**config.mk**
```make
export PLATFORM = ihp-sg13g2
export DESIGN_NAME = tetris_board_reader
export DESIGN_NICKNAME = d
export VERILOG_FILES = /design/src/rtl/tetris_pkg.sv /design/src/rtl/tetris_board_reader_pin_sync.sv /design/src/rtl/tetris_board_reader.sv
export SDC_FILE = /design/constraint.sdc
export NUM_CORES = 1
export LEC_CHECK = 0
export ABC_AREA = 1
export ABC_CLOCK_PERIOD_IN_PS = 2500
export BUFFER_PORTS_ARGS = -buffer_cell sg13g2_buf_2
export CAP_MARGIN = 20
export CORE_MARGIN = 22
export CORE_UTILIZATION = 29
export CTS_CLUSTER_SIZE = 7
export DETAILED_ROUTE_END_ITERATION = 7
export PLACE_DENSITY = 0.48
export SLEW_MARGIN = 10
export SYNTH_ARGS = -nofsm -noshare
export SYNTH_HDL_FRONTEND = slang
export SYNTH_SLANG_ARGS = --single-unit
```
**constraint.sdc**
```tcl
create_clock -name clock -period 2.5 [get_ports clock]
set_clock_uncertainty 0.05 [all_clocks]
set_input_delay 0.25 -clock clock [delete_from_list [all_inputs] [get_ports clock]]
set_output_delay 0.25 -clock clock [all_outputs]
set_load 0.03 [all_outputs]
```
**src/rtl/tetris_pkg.sv**
```systemverilog
// Shared constants and scan-state type for the Tetris chip board reader.
package tetris_pkg;
  localparam int         NUM_COLS  = 8;
  localparam logic [3:0] SCORE_LOC = 4'b1000;
  localparam logic [3:0] DROP_IDLE = 4'd9;
  localparam logic [3:0] MAX_STACK = 4'd8;
  localparam int         VIS_ROWS  = 9;

  typedef enum logic [1:0] {
    ST_IDLE   = 2'd0,
    ST_SETTLE = 2'd1,
    ST_SAMPLE = 2'd2,
    ST_COMMIT = 2'd3
  } scan_state_e;
endpackage

```
**src/rtl/tetris_board_reader_pin_sync.sv**
```systemverilog
// Two-flop synchronizer for the chip's asynchronous output pins.
module pin_sync #(
  parameter int WIDTH = 12
) (
  input  logic             clock,
  input  logic             reset,
  input  logic [WIDTH-1:0] din,
  output logic [WIDTH-1:0] dout
);
  logic [WIDTH-1:0] meta_q, meta_d;
  logic [WIDTH-1:0] sync_q, sync_d;

  always_comb begin
    meta_d = din;
    sync_d = meta_q;
  end

  always_ff @(posedge clock) begin
    if (reset) begin
      meta_q <= '0;
      sync_q <= '0;
    end else begin
      meta_q <= meta_d;
      sync_q <= sync_d;
    end
  end

  assign dout = sync_q;
endmodule

```
**src/rtl/tetris_board_reader.sv**
```systemverilog
// Scans the chip's location-multiplexed port into a shadow frame, validates it,
// commits it atomically, and serves a registered pixel lookup from the committed frame.
module tetris_board_reader
  import tetris_pkg::*;
#(
  parameter int SETTLE_CYCLES = 4
) (
  input  logic        clock,
  input  logic        reset,
  input  logic        enable,
  input  logic [11:0] chip_out,
  output logic [3:0]  req_loc,
  output logic        frame_valid,
  output logic [7:0]  score,
  output logic        running,
  output logic [2:0]  cursor,
  output logic [7:0]  frame_count,
  output logic [7:0]  err_count,
  input  logic [3:0]  pix_row,
  input  logic [2:0]  pix_col,
  output logic        pix_on
);
  localparam logic [3:0] CNT_RELOAD = 4'(SETTLE_CYCLES - 1);

  logic [11:0] sync_dat;
  logic [7:0]  value;

  pin_sync #(.WIDTH(12)) u_pin_sync (
    .clock (clock),
    .reset (reset),
    .din   (chip_out),
    .dout  (sync_dat)
  );
  assign value = sync_dat[11:4];

  scan_state_e state_q, state_d;
  logic [3:0]  cnt_q, cnt_d;
  logic [3:0]  loc_q, loc_d;

  logic [3:0]  sh_stack_q [NUM_COLS];
  logic [3:0]  sh_stack_d [NUM_COLS];
  logic [3:0]  sh_drop_q  [NUM_COLS];
  logic [3:0]  sh_drop_d  [NUM_COLS];
  logic [7:0]  sh_score_q, sh_score_d;
  logic        sh_run_q, sh_run_d;
  logic [2:0]  sh_cur_q, sh_cur_d;

  logic [3:0]  stack_q [NUM_COLS];
  logic [3:0]  stack_d [NUM_COLS];
  logic [3:0]  drop_q  [NUM_COLS];
  logic [3:0]  drop_d  [NUM_COLS];
  logic [7:0]  score_q, score_d;
  logic        running_q, running_d;
  logic [2:0]  cursor_q, cursor_d;
  logic        frame_valid_q, frame_valid_d;
  logic [7:0]  frame_count_q, frame_count_d;
  logic [7:0]  err_count_q, err_count_d;
  logic        pix_on_q, pix_on_d;

  logic        frame_ok;
  logic [4:0]  pix_h;

  // A single bad column poisons the whole frame so the display never shows a mixed board.
  always_comb begin
    frame_ok = 1'b1;
    for (int c = 0; c < NUM_COLS; c++) begin
      if (sh_stack_q[c] > MAX_STACK || sh_drop_q[c] == 4'd0 ||
          sh_drop_q[c] > DROP_IDLE || sh_drop_q[c] <= sh_stack_q[c]) begin
        frame_ok = 1'b0;
      end
    end
  end

  always_comb begin
    state_d       = state_q;
    cnt_d         = cnt_q;
    loc_d         = loc_q;
    sh_stack_d    = sh_stack_q;
    sh_drop_d     = sh_drop_q;
    sh_score_d    = sh_score_q;
    sh_run_d      = sh_run_q;
    sh_cur_d      = sh_cur_q;
    stack_d       = stack_q;
    drop_d        = drop_q;
    score_d       = score_q;
    running_d     = running_q;
    cursor_d      = cursor_q;
    frame_valid_d = 1'b0;
    frame_count_d = frame_count_q;
    err_count_d   = err_count_q;

    case (state_q)
      ST_IDLE: begin
        if (enable) begin
          loc_d   = 4'd0;
          cnt_d   = CNT_RELOAD;
          state_d = ST_SETTLE;
        end
      end
      ST_SETTLE: begin
        if (cnt_q == 4'd0) begin
          state_d = ST_SAMPLE;
        end else begin
          cnt_d = cnt_q - 4'd1;
        end
      end
      ST_SAMPLE: begin
        if (loc_q == SCORE_LOC) begin
          sh_score_d = value;
          sh_run_d   = sync_dat[0];
          sh_cur_d   = sync_dat[3:1];
          state_d    = ST_COMMIT;
        end else begin
          sh_stack_d[loc_q[2:0]] = value[3:0];
          sh_drop_d[loc_q[2:0]]  = value[7:4];
          loc_d   = loc_q + 4'd1;
          cnt_d   = CNT_RELOAD;
          state_d = ST_SETTLE;
        end
      end
      default: begin
        if (frame_ok) begin
          stack_d       = sh_stack_q;
          drop_d        = sh_drop_q;
          score_d       = sh_score_q;
          running_d     = sh_run_q;
          cursor_d      = sh_cur_q;
          frame_valid_d = 1'b1;
          frame_count_d = frame_count_q + 8'd1;
        end else if (err_count_q != 8'hFF) begin
          err_count_d = err_count_q + 8'd1;
        end
        loc_d   = 4'd0;
        state_d = ST_IDLE;
      end
    endcase
  end

  // Row r of the display corresponds to height r+1; the top visible row also shows the cursor.
  always_comb begin
    pix_h    = {1'b0, pix_row} + 5'd1;
    pix_on_d = 1'b0;
    if (pix_h <= 5'(VIS_ROWS)) begin
      pix_on_d = (pix_h <= {1'b0, stack_q[pix_col]}) |
                 (pix_h == {1'b0, drop_q[pix_col]}) |
                 ((pix_h == 5'(VIS_ROWS)) & running_q & (cursor_q == pix_col));
    end
  end

  always_ff @(posedge clock) begin
    if (reset) begin
      state_q       <= ST_IDLE;
      cnt_q         <= 4'd0;
      loc_q         <= 4'd0;
      for (int c = 0; c < NUM_COLS; c++) begin
        stack_q[c] <= 4'd0;
        drop_q[c]  <= DROP_IDLE;
      end
      score_q       <= 8'd0;
      running_q     <= 1'b0;
      cursor_q      <= 3'd0;
      frame_valid_q <= 1'b0;
      frame_count_q <= 8'd0;
      err_count_q   <= 8'd0;
      pix_on_q      <= 1'b0;
    end else begin
      state_q       <= state_d;
      cnt_q         <= cnt_d;
      loc_q         <= loc_d;
      stack_q       <= stack_d;
      drop_q        <= drop_d;
      score_q       <= score_d;
      running_q     <= running_d;
      cursor_q      <= cursor_d;
      frame_valid_q <= frame_valid_d;
      frame_count_q <= frame_count_d;
      err_count_q   <= err_count_d;
      pix_on_q      <= pix_on_d;
    end
  end

  // Shadow contents are always fully rewritten before a commit, so they need no reset.
  always_ff @(posedge clock) begin
    sh_stack_q <= sh_stack_d;
    sh_drop_q  <= sh_drop_d;
    sh_score_q <= sh_score_d;
    sh_run_q   <= sh_run_d;
    sh_cur_q   <= sh_cur_d;
  end

  assign req_loc     = loc_q;
  assign frame_valid = frame_valid_q;
  assign score       = score_q;
  assign running     = running_q;
  assign cursor      = cursor_q;
  assign frame_count = frame_count_q;
  assign err_count   = err_count_q;
  assign pix_on      = pix_on_q;
endmodule
```
## Word-level counts from Yosys, hierarchy flattened

Index checks and enable logic that the tools add are counted.

| storage, ports and cells | value |
|---|---|
| flip-flop bits (word level) | 204 |
| output and inout bits | 34 |
| word-level logic and storage cells | 179 |

| operators by class | value |
|---|---|
| add/sub/neg operators | 5 |
| magnitude comparators | 29 |
| eq/ne operators | 11 |
| mux-type cells | 30 |
| bitwise operators | 11 |
| reduce and logical (&&, ||, !) cells | 46 |

Operators with widths:

| cell | count |
|---|---|
| 32-bit bitwise mux | 2 |
| 4-bit > comparator (second input constant) | 16 |
| 4-bit 2-to-1 mux | 10 |
| 4-bit logical NOT | 9 |
| 4-bit less-or-equal comparator | 8 |
| 4-bit binary-select mux with 3-bit select | 2 |
| 1-bit logical OR | 24 |
| 4-bit case mux with 3 select lines | 2 |
| 8-bit by 1-bit adder with 8-bit output (second input constant) | 2 |
| 4-bit demux with 3-bit select | 1 |
| 1-bit 2-to-1 mux | 9 |
| 4-bit greater-or-equal comparator (second input constant) | 2 |
| 2-bit != test (second input constant) | 4 |
| 8-bit != test (second input constant) | 1 |
| 3-bit NOT with 4-bit output | 2 |
| 2-bit AND reduction | 4 |
| 2-bit 2-to-1 mux | 3 |
| 2-bit case mux with 3 select lines | 1 |
| 3-bit AND reduction | 2 |
| 4-bit by 1-bit adder with 5-bit output (second input constant) | 1 |
| 5-bit by 4-bit == test with 1-bit output | 1 |
| 5-bit by 4-bit == test with 1-bit output (second input constant) | 1 |
| 5-bit by 4-bit less-or-equal comparator with 1-bit output | 1 |
| 5-bit by 4-bit less-or-equal comparator with 1-bit output (second input constant) | 1 |
| 17 further kinds | 23 |

## Longest topological paths before layout

Gate-level depths: netlist (run 1).

| logic depth | value |
|---|---|
| word-level depth | 14 |
| mapped depth | 16 |
| mapped depth without buffers | 14 |

## By module

A second synthesis (run 1) with hierarchy kept.

| unflattened totals | value |
|---|---|
| cell total of the unflattened synthesis | 1188 |
| area total of the unflattened synthesis | 19169.1 um^2 |

Modules (own cells, without submodules):

| module | instances | cells each | area each (um^2) | sequential area each (um^2) |
|---|---|---|---|---|
| tetris_board_reader | 1 | 1112 | 17472.6 | 8818.0 |
| pin_sync | 1 | 76 | 1696.5 | 1175.7 |

## Worst setup path before layout (run 1)

OpenSTA, ideal clock, no wires.

| timing | value |
|---|---|
| path type | register -> register |
| from | reg sh_drop_q[2] (netlist name) |
| to | reg frame_count_q[4] (netlist: frame_count[4]) |
| setup time | 0.119 ns |
| arrival | 1.166 ns |
| required time | 2.331 ns |
| setup slack | 1.165 ns |
| stages on the path, launching flop included | 15 |
| path buffers | 2 |
| period minus slack after synthesis | 1.335 ns |
| cells stage by stage | dfrbpq_1 -> inv_2 -> nand2_1 -> a21oi_1 -> nor2_2 -> nand2_1 -> nor2_2 -> nand2_2 -> nor2_2 -> nand2_2 -> nor2_2 -> buf_8 -> buf_16 -> a21oi_2 -> nor2_2 |

| on the way | value |
|---|---|
| cells in the longest elaborated chain, start to end | 6 |
| elaborated cells on any way between the ends | 8 |
| classes of those cells | 2 x order compare; 1 x mux; 5 x reduce/logical |

Ends and longest elaborated chain:

| element | line | text |
|---|---|---|
| start: declaration | tetris_board_reader.sv:42 | `logic [3:0] sh_drop_q [NUM_COLS];` |
| start signal: assignment | tetris_board_reader.sv:185 | `sh_drop_q <= sh_drop_d;` |
| branches (longest 3 deep; another with 4-bit > comparator) | n/a |  |
| 1-bit logical OR * | tetris_board_reader.sv:68 | `sh_drop_q[c] > DROP_IDLE \|\| sh_drop_q[c] <= sh_stack_q[c]) begin` |
| 1-bit 2-to-1 mux * | tetris_board_reader.sv:67 | `if (sh_stack_q[c] > MAX_STACK \|\| sh_drop_q[c] == 4'd0 \|\|` |
| 2-bit AND reduction (no line) * | n/a |  |
| end signal: assignment | tetris_board_reader.sv:176 | `frame_count_q <= frame_count_d;` |
| end: declaration | tetris_board_reader.sv:56 | `logic [7:0] frame_count_q, frame_count_d;` |

Mark *: on every way between the ends.
A chain may end at the register's enable or synchronous reset.

## Final worst setup path (run 1)

| timing | value |
|---|---|
| from | reg sh_drop_q[6] (netlist name) |
| to | reg stack_q[22] (netlist name) |

| on the way | value |
|---|---|
| cells in the longest elaborated chain, start to end | 7 |
| elaborated cells on any way between the ends | 9 |
| classes of those cells | 2 x order compare; 2 x mux; 5 x reduce/logical |

Ends and longest elaborated chain:

| element | line | text |
|---|---|---|
| branches (longest 3 deep; another with 4-bit > comparator) | n/a |  |
| 1-bit logical OR * | tetris_board_reader.sv:68 |  |
| 1-bit 2-to-1 mux * (2 in a row) | tetris_board_reader.sv:67 |  |
| 2-bit AND reduction (no line) * | n/a |  |
| end signal: assignment | tetris_board_reader.sv:170 | `stack_q <= stack_d;` |
| end: declaration | tetris_board_reader.sv:48 | `logic [3:0] stack_q [NUM_COLS];` |

Marks and branches as above.

==> results of run 1 <==
[registers in the layout (all words and copies together), names as in the netlist]
name               cells
sh_drop_q             32
frame_valid            1
req_loc                4
score                  8
drop_q                32
sh_score_q             8
frame_count            8
state_q                2
running                1
sh_cur_q               3
cursor                 3
stack_q               32
pix_on                 1
u_pin_sync.meta_q     12
sh_run_q               1
sh_stack_q            32
cnt_q                  4
err_count              8
u_pin_sync.dout       12
[placed cells by master, fill, tap and decap left out, types with 27 or more instances in the layout]
| master | instances |
|---|---|
| nand2b_1 | 31 |
| nor2_1 | 139 |
| buf_1 | 74 |
| nand2_2 | 27 |
| buf_2 | 57 |
| dfrbpq_1 | 204 |
| nor2b_1 | 34 |
| o21ai_1 | 85 |
| nor3_2 | 63 |
| buf_16 | 33 |
| a21oi_1 | 66 |
| tiehi | 204 |
| nand2_1 | 200 |
| inv_1 | 72 |
| nand3_1 | 61 |
| nor2_2 | 86 |
[metrics by stage]
stage               util, %  cells
global route           34.6   1541
detailed placement     32.0   1498
CTS                    34.6   1541
floorplan                 -   1421
global placement       32.0   1498
finish                 34.6   1541
[metal layers]
metal	vias to the layer above	wire length [microns]	share of wire [%]	GRT usage (%)
Metal5	-	28	0.069	0
Metal4	6	264	0.65	0
Metal3	49	20100	49	10.5
Metal2	3563	20300	50	12.9
Metal1	4511	-	-	-
[cell type report]
class	instances	share of cell area [%]
clock buffer	42	7.42
clock inverter	1	0.0236
timing repair buffer	139	5.31
tie	204	6.43
sequential	204	43.4
multi-input combinational	853	34.8
inverter	98	2.62
[kinds of logic (layout without fill, tap and decap cells)]
kind of cell	count (synthesis)	in the layout	share of synthesized area [%]
simple gates	676	676	32.1
flops	204	204	51.2
compound gates	162	162	7.80
buf+inv	160	280	7.60
xor+xnor	11	11	0.818
mux	4	4	0.372
other cells	1	204	0.0372
[power groups by stage]
| stage | combinational, uW | clock (uW) | sequential [uW] |
|---|---|---|---|
| CTS | 323 | 3300 | 4550 |
| finish | 322 | 3260 | 4550 |
| detailed placement | 322 | 0 | 4590 |
| global placement | 321 | 0 | 4590 |
| global route | 370 | 3430 | 4560 |
| floorplan | 235 | 0 | 4560 |
[worst paths after layout]
path / cells past startpoint / start / end
max reg2reg: 12 / sh_drop_q[6]$_DFFE_PP_ / stack_q[22]$_SDFFE_PP0P_
min reg2reg: 1 / u_pin_sync.meta_q[4]$_SDFF_PP0_ / u_pin_sync.dout[4]$_SDFF_PP0_
min: 2 / chip_out[5] / u_pin_sync.meta_q[5]$_SDFF_PP0_
max: 12 / sh_drop_q[6]$_DFFE_PP_ / stack_q[22]$_SDFFE_PP0P_
==> impl_metrics.tcl, run 1 <==
set metrics [dict create \
    p_clk_share_pct 40.1 \
    hp-class "input port to flip-flop" \
    maxClockFrequency_mhz 515 \
    finish.instance_area_sq_um 23000 \
    area_occupied_by_registers_sq_um 9990 \
    power.combinational.fraction_pct 4.0 \
    drc 0 \
    switching_share_pct 16.7 \
    post_synth_num_cell_types 33 \
    place_hpwl_microns 32100 \
    required_ps 2620 \
    drive_gt1_share_pct 21.3 \
    internal_power_uw 6770 \
    dr_total_vias 8129 \
    io-pin-count 56 \
    grtUsageTotal_pct 5.80 \
    maxSlewHeadroom_pct 84.9 \
    timing_worst_setup_path_type "flip-flop to flip-flop" \
    postCtsResizedCells 0 \
    cts.hold.buffers_added 0 \
    synth-main-ff-cell "dfrbpq_1" \
    cp_slowest_cell "nand3_1" \
    die_area_sq_um 92000 \
    worst_slack_ps 558 \
    cts_num_sinks 204 \
    ant_nets 0 \
    ys_ff_latch 204 \
    slowest_delay_ps 310 \
    critPathMostFrequentCell "nor2_2" \
    floorplan.initialDensity_pct 29.3 \
    post_dp_cell_area_sq_um 21300 \
    rsz0062_at_grt "false" \
    std_cell_rows 68 \
    crit_path_end_kind "flip-flop" \
    power.leakage_uw 2.81 \
    tritoncts.num_buffers 39 \
    timing.reg2reg.setup_slack_ps 560 \
    ctsRootBufferMaster "buf_8" \
    vert_die_dim_microns 303 \
    drv_slew 0 \
    slew_at_the_pin_with_the_worst_max_slew_slack_ps 379 \
    area.growth.synth_to_final_pct 18.1 \
    postCtsSetupRepairBufs 0 \
    synth_top_cell_by_area "dfrbpq_1" \
    detail_route.first_pass.iterations 4 \
    synthCells 1218 \
    yosys.area.top_type_share_pct 51.2 \
    netlist_top_cells_count "dfrbpq_1, nand2_1, nor2_1, nor2_2, o21ai_1" \
    max-cap-violations 0 \
    worstPathCellList "nand2_2 -> nor2b_2 -> nor2_2 -> nand2_1 -> nor2_2 -> nand2_2 -> nor2_2 -> nand3_1 -> buf_2 -> buf_1 -> nor2_1 -> nor3_2" \
    pnr_total_power_uw 8140 \
    multi_input_combinational_cell_area_sq_um 8030 \
    tritoncts "built" \
    fanout_violations 0 \
    grt_antenna_before_repair 0 \
    final_setup_fails 0 \
    synth.cell_area_sq_um 19500 \
    net_sw_power_uw 1360 \
    numPortBuffers 55 \
    overflow 0 \
    detailedRoute.firstIterationViolations 286 \
    critical_path.startpoint_type "flip-flop" \
    power.ir.vdd_worst_uv 5620 \
    die-width_microns 303 \
    cts_htree_levels 3 \
    outcome "finished clean" \
    period_minus_slack_ps 1940 \
    worst_path_dominant_cell_family "simple AND/OR/NAND/NOR gates" \
    global_route_wire_length_before_repair_microns 61100 \
    power_density_nw_per_um2 353 \
    ys_top_cells_by_area "dfrbpq_1, nand2_1, nor3_2, nor2_1, nor2_2" \
    cp.arrival_ps 2060 \
    hold_slack_ps 58.1 \
    cts.path.max_buffers 3 \
    clock_latency_ps 290 \
    power.share.sequential_pct 56.0 \
    synthMostInstantiatedCell "dfrbpq_1" \
    cp.buffers_inverters 2 \
    n_fill_cell 4425 \
    core_area_sq_um 66600 \
    setup_total_negative_slack_ps 0 \
    finalNetCount 1561 \
    clkSlewWorstSetupHoldPaths_ps 30 \
    grt_start_max_net_pins 9 \
    route.detailed.wl_per_inst_microns 26.4 \
    part_of_the_cycle_the_worst_path_needs_pct 77.7 \
    synth_seq_area_share_pct 51.2 \
    synthesis.yosys.warnings 1 \
    floorplan.tapcells 0 \
    vias_in_the_first_global_route 8721 \
    gpl.final_weighted_congestion 0.489 \
    wl_microns 40700 \
    avg_synthesized_cell_area_sq_um 16.0 \
    place_ws_ps 536 \
    worst-path-max-fanout 8 \
    final_hold_viol_count 0 \
    insertedDiodeCount 0 \
    detail_route.vias_per_cell 5.28 \
]
Power figures use the tool's default switching activity.
==> run 2, diff against run 1 <==
ABC_CLOCK_PERIOD_IN_PS = 1700   (was 2500)
PLACE_DENSITY = 0.5   (was 0.48)
clock period = 1.7 ns   (was 2.5 ns; I/O delays follow)
==> run 2 against run 1 <==
Compared with the run above:
- flip-flop and latch count is the same
- sequential power grew 47%
- clock-buffer cell count is the same
- largest cell class unchanged
- critical path type unchanged
- register-to-register slack lost 460 ps
- utilization grew 1.2 points
- first-iteration DRC count grew 20%
- cell count grew 3.0%
- global-route usage grew 0.11 points
- sequential share of layout area shrank 1.4 points
- maximum frequency grew 21%
==> impl_metrics.tcl, run 2 (synthesis gave the netlist of run 1 again) <==
set metrics [dict create \
    fanout_violations 0 \
    cts.path.max_buffers 3 \
    crit_path_end_kind "flip-flop" \
    dr_total_vias 8363 \
    routedLengthmetal2_microns 20500 \
    worst_hold_startpoint "enable" \
    numPortBuffers 55 \
    cts_htree_levels 3 \
    insertedDiodeCount 0 \
    drv_slew 0 \
    tritoncts "built" \
    maxClockFrequency_mhz 625 \
    grtUsageTotal_pct 5.91 \
    clkSlewWorstSetupHoldPaths_ps 20 \
    post-route-util_pct 35.8 \
    reg2regPathDepth 14 \
    detail_route.vias_per_cell 5.27 \
    die_area_sq_um 92000 \
    pnr_total_power_uw 12000 \
    ant_nets 0 \
    timing_worst_setup_path_type "flip-flop to flip-flop" \
    part_of_the_cycle_the_worst_path_needs_pct 94.2 \
    drc 0 \
    holdPathEnd "state_q[0]$_SDFFE_PP0P_" \
    timing.reg2reg.setup_slack_ps 100 \
    gpl.final_weighted_congestion 0.489 \
    clock_latency_ps 300 \
    vias_in_the_first_global_route 8802 \
    place_hpwl_microns 32800 \
    power.ir.vdd_worst_uv 7940 \
    ctsRootBufferMaster "buf_8" \
    final_setup_fails 0 \
    finalNetCount 1608 \
    route.detailed.wl_per_inst_microns 25.8 \
    overflow 0 \
    critical_path.startpoint_type "flip-flop" \
    worst-path-max-fanout 8 \
    vert_die_dim_microns 303 \
    die-width_microns 303 \
    power_density_nw_per_um2 502 \
    detailedRoute.firstIterationViolations 344 \
    final_hold_viol_count 0 \
    setup_total_negative_slack_ps 0 \
    route.metal3.wl_microns 20000 \
    layout.cells.most_common "tiehi" \
    number_of_cells_in_the_finished_layout_apart_from_fillers 1588 \
    wl_microns 41000 \
    global_route_wire_length_before_repair_microns 62200 \
    cp.arrival_ps 1730 \
    area.growth.synth_to_final_pct 22.2 \
    maxSlewHeadroom_pct 83.0 \
    critical_path.reg2reg.endpoint "stack_q[16]$_SDFFE_PP0P_" \
    tritoncts.num_buffers 39 \
    outcome "finished clean" \
    floorplan.tapcells 0 \
    required_ps 1830 \
    dp_cells 1528 \
    metal4WireLength_microns 459 \
    detail_route.first_pass.iterations 4 \
    grt_start_max_net_pins 9 \
    cts_num_sinks 204 \
    io-pin-count 56 \
    drive_gt1_share_pct 23.4 \
    grt_antenna_before_repair 0 \
    power.leakage_uw 2.79 \
    r2r-start "sh_stack_q[10]$_DFFE_PP_" \
    timing.hold.worst_path_depth 3 \
    std_cell_rows 68 \
    period_minus_slack_ps 1600 \
    layout_common_cells "tiehi, nand2_1, dfrbpq_1" \
    slew_at_the_pin_with_the_worst_max_slew_slack_ps 426 \
    floorplan.initialDensity_pct 29.3 \
    hp-class "input port to flip-flop" \
    core_area_sq_um 66600 \
    max-cap-violations 0 \
]
-- run 2: per-stage QoR --
| step | setup WS [ps] | area, sq um | hold slack [ps] |
|---|---|---|---|
| detailed placement | -11.4 | 21800 | 200 |
| CTS | 4.32 | 23700 | 42.0 |
| finish | 99.2 | 23800 | 71.4 |
| floorplan | 365 | 21000 | 196 |
| global placement | 32.5 | 21800 | 199 |
| global route | -17.7 | 23800 | 37.7 |
-- run 2: cell type report --
type / instances / area (sq um)
clock buffer: 42 / 1710
sequential: 204 / 10000
multi-input combinational: 853 / 8060
tie: 204 / 1480
fill: 4326 / 42800
inverter: 98 / 604
clock inverter: 1 / 5.44
timing repair buffer: 186 / 1980
-- run 2: critical path, stage by stage, from the launching register on --
cell and delay [ps]:
dfrbpq_1 210, inv_1 80, a21oi_1 110, nor2_2 70
nand2_2 70, nor3_2 90, nand2_2 60, nor2_2 70
nand3_1 100, buf_4 110, buf_1 60, buf_2 120
buf_2 130, nor2_1 90, nor3_2 50
-- run 2: repair_timing --
action / 4_1_cts / 5_1_grt
hold endpoints to repair: 12 / 0
resized for setup: 3 / 16
hold buffers: 12 / 0
endpoints found under the setup margin: 6 / 66
setup buffers: 0 / 5
pin swaps: 0 / 2
cloned: 0 / 0
-- run 2: how the worst max path moves through the flow --
stage | end | slack (ps) | startpoint
floorplan | frame_count[4]$_SDFFE_PP0P_ | 360 | sh_drop_q[2]$_DFFE_PP_
global placement | stack_q[26]$_SDFFE_PP0P_ | 30 | sh_stack_q[9]$_DFFE_PP_
detailed placement | stack_q[9]$_SDFFE_PP0P_ | -10 | sh_drop_q[16]$_DFFE_PP_
CTS | stack_q[9]$_SDFFE_PP0P_ | 4 | sh_drop_q[11]$_DFFE_PP_
global route | stack_q[19]$_SDFFE_PP0P_ | -20 | sh_stack_q[16]$_DFFE_PP_
finish | stack_q[16]$_SDFFE_PP0P_ | 100 | sh_stack_q[10]$_DFFE_PP_
-- run 2: power by group --
part	total [uW]	switching, uW	internal [uW]
Combinational	509	334	174
Clock	4780	1580	3200
Sequential	6690	74.4	6610
-- run 2: layer usage --
metal,vias up,track usage (%),share of wire (%)
Metal2,3680,13.3,50
Metal5,-,0,0
Metal4,0,0,1.1
Metal3,76,10.5,49
Metal1,4607,-,-
==> run 3, diff against run 2 <==
CORE_MARGIN = 20   (was 22)
SYNTH_HIERARCHICAL = 1   (was default)
==> run 3 against run 2 <==
Compared with the run above:
- non-clock buffer count increased by 5
- critical endpoint is now drop_q[2]$_SDFFE_PP0P_
- critical path type unchanged
- critical path depth did not move
- largest power group unchanged
- clock-buffer cell count stayed put
==> impl_metrics.tcl, run 3 <==
set metrics [dict create \
    timing.hold.worst_path_depth 4 \
    worst_hold_startpoint "pix_row[3]" \
    die_area_sq_um 88300 \
    synth_seq_area_share_pct 52.1 \
    wl_microns 40100 \
    grt_start_max_net_pins 9 \
    vert_die_dim_microns 297 \
    insertedDiodeCount 0 \
    final_hold_viol_count 0 \
    post_dp_cell_area_sq_um 21200 \
    post_synth_num_cell_types 36 \
    critical_path.startpoint_type "flip-flop" \
    part_of_the_cycle_the_worst_path_needs_pct 92.7 \
    power.ir.vdd_worst_uv 8080 \
    ys_top_cells_by_area "dfrbpq_1, nand2_1, nor3_2, nor2_2, o21ai_1" \
    synth.cell_area_sq_um 19200 \
    finish.instance_area_sq_um 23500 \
    netlist_top_cells_count "nand2_1, dfrbpq_1, nor2_1, inv_1, o21ai_1" \
    tritoncts.num_buffers 39 \
    r2r-start "sh_drop_q[12]$_DFFE_PP_" \
    p_clk_share_pct 39.7 \
    core_area_sq_um 65000 \
    finalNetCount 1584 \
    grtUsageTotal_pct 5.95 \
    ctsRootBufferMaster "buf_8" \
    clock_latency_ps 300 \
    dr_total_vias 8187 \
    power.combinational.fraction_pct 4.6 \
    io-pin-count 56 \
    synth_top_cell_by_area "dfrbpq_1" \
    cts.path.max_buffers 3 \
    grt_antenna_before_repair 0 \
    drive_gt1_share_pct 24.1 \
    switching_share_pct 16.8 \
    worst-path-max-fanout 8 \
    place_hpwl_microns 31300 \
    floorplan.tapcells 0 \
    synthesis.yosys.warnings 4 \
    net_sw_power_uw 2030 \
    rsz0062_at_grt "true" \
    power_density_nw_per_um2 513 \
    route.detailed.wl_per_inst_microns 25.7 \
    layout.cells.most_common "tiehi" \
    timing_worst_setup_path_type "flip-flop to flip-flop" \
    internal_power_uw 10000 \
    layout_common_cells "tiehi, nand2_1, dfrbpq_1" \
    slew_at_the_pin_with_the_worst_max_slew_slack_ps 370 \
    power.share.sequential_pct 55.7 \
    holdPathEnd "pix_on$_SDFF_PP0_" \
    hp-class "input port to flip-flop" \
    gpl.final_weighted_congestion 0.486 \
    final_setup_fails 0 \
    power.leakage_uw 2.71 \
    detailedRoute.firstIterationViolations 320 \
    overflow 0 \
    ant_nets 0 \
    synth-main-ff-cell "dfrbpq_1" \
    period_minus_slack_ps 1580 \
    avg_synthesized_cell_area_sq_um 16.1 \
    cp_slowest_cell "dfrbpq_2" \
    maxSlewHeadroom_pct 85.3 \
    synthMostInstantiatedCell "nand2_1" \
    cts_num_sinks 204 \
    cp.buffers_inverters 4 \
    numPortBuffers 55 \
    global_route_wire_length_before_repair_microns 60200 \
    area.growth.synth_to_final_pct 22.5 \
    timing.reg2reg.setup_slack_ps 120 \
    reg2regPathDepth 14 \
    slowest_delay_ps 200 \
    max-cap-violations 0 \
    drc 0 \
    required_ps 1820 \
    tritoncts "built" \
    clkSlewWorstSetupHoldPaths_ps 30 \
    drv_slew 0 \
    crit_path_end_kind "flip-flop" \
    worstPathCellList "inv_4 -> nor3_2 -> buf_1 -> nor2_1 -> o21ai_1 -> nand2_1 -> nand2b_1 -> nand2_1 -> nor2_2 -> nand3_1 -> buf_8 -> buf_4 -> nor2_1 -> nor3_2" \
    die-width_microns 297 \
    fanout_violations 0 \
    detail_route.first_pass.iterations 4 \
    worst_path_dominant_cell_family "simple AND/OR/NAND/NOR gates" \
    std_cell_rows 67 \
    cp.arrival_ps 1690 \
    outcome "finished clean" \
    place_ws_ps 31.2 \
    cts_htree_levels 3 \
    floorplan.initialDensity_pct 29.5 \
    maxClockFrequency_mhz 634 \
    critical_path.reg2reg.endpoint "drop_q[2]$_SDFFE_PP0P_" \
    synthCells 1188 \
    vias_in_the_first_global_route 8514 \
    detail_route.vias_per_cell 5.23 \
    ys_ff_latch 204 \
    yosys.area.top_type_share_pct 52.1 \
    worst_slack_ps 124 \
]
run 3: worst max-delay path by stage:
stage	start	end	slack [ps]	cells past startpoint
after global placement	sh_drop_q[15]$_DFFE_PP_	score[7]$_SDFFE_PP0P_	40	13
after floorplan	sh_drop_q[12]$_DFFE_PP_	frame_count[6]$_SDFFE_PP0P_	350	13
after detailed placement	sh_drop_q[15]$_DFFE_PP_	stack_q[12]$_SDFFE_PP0P_	30	13
after global routing	sh_stack_q[7]$_DFFE_PP_	drop_q[2]$_SDFFE_PP0P_	-10	14
after CTS	sh_drop_q[15]$_DFFE_PP_	stack_q[12]$_SDFFE_PP0P_	9	13
final	sh_drop_q[12]$_DFFE_PP_	drop_q[2]$_SDFFE_PP0P_	120	14
run 3: stage by stage:
stage	TNS (ps)	utilization, %	power, uW	cells	hold WS (ps)
floorplan	0	-	7130	1390	186
global placement	0	32.6	7280	1498	197
detailed placement	0	32.6	7290	1498	194
CTS	0	35.6	12100	1553	50.1
global route	-65.7	36.1	12400	1564	55.0
finish	0	36.1	12000	1564	76.6
run 3: power groups by stage:
stage          registers, uW  logic, uW  clock network [uW]
6_report                6710        560                4780
5_1_grt                 6720        640                5040
4_1_cts                 6710        553                4850
3_5_place_dp            6760        534                   0
3_3_place_gp            6760        525                   0
2_1_floorplan           6730        397                   0
run 3: timing repair:
action	4_1_cts	5_1_grt
hold endpoints to repair	12	0
setup buffers	0	12
resized for setup	0	76
hold buffers	12	0
endpoints found under the setup margin	0	76
run 3: per-layer routing:
layer   routed length (microns)  track usage, %  vias up
Metal5                        0               0        -
Metal4                      344               0        0
Metal3                    19400            10.6       83
Metal2                    20400            13.4     3589
Metal1                        -               -     4515
run 3: kinds of logic after synthesis:
family	count (synthesis)	share of synthesized area (%)
flip-flops	204	52.1
buffers and inverters	179	8.24
AND/OR/NAND/NOR	621	30.0
AO/OA/AOI/OAI	162	7.92
XOR/XNOR	16	1.21
other	2	0.0757
multiplexers	4	0.379
run 3: layout make-up:
| cell class | count | area (sq um) |
|---|---|---|
| clock buffer | 42 | 1710 |
| clock inverter | 1 | 5.44 |
| fill | 4234 | 41600 |
| inverter | 119 | 679 |
| multi-input combinational | 803 | 7720 |
| sequential | 204 | 10000 |
| tie | 204 | 1480 |
| timing repair buffer | 191 | 1860 |
run 3: worst min-delay path, delay by kind of cell:
kind                   cells  cell delay (ps)
AOI/OAI and AO/OA          1               40
buffers and inverters      1               60
and+or+nand+nor            2              120
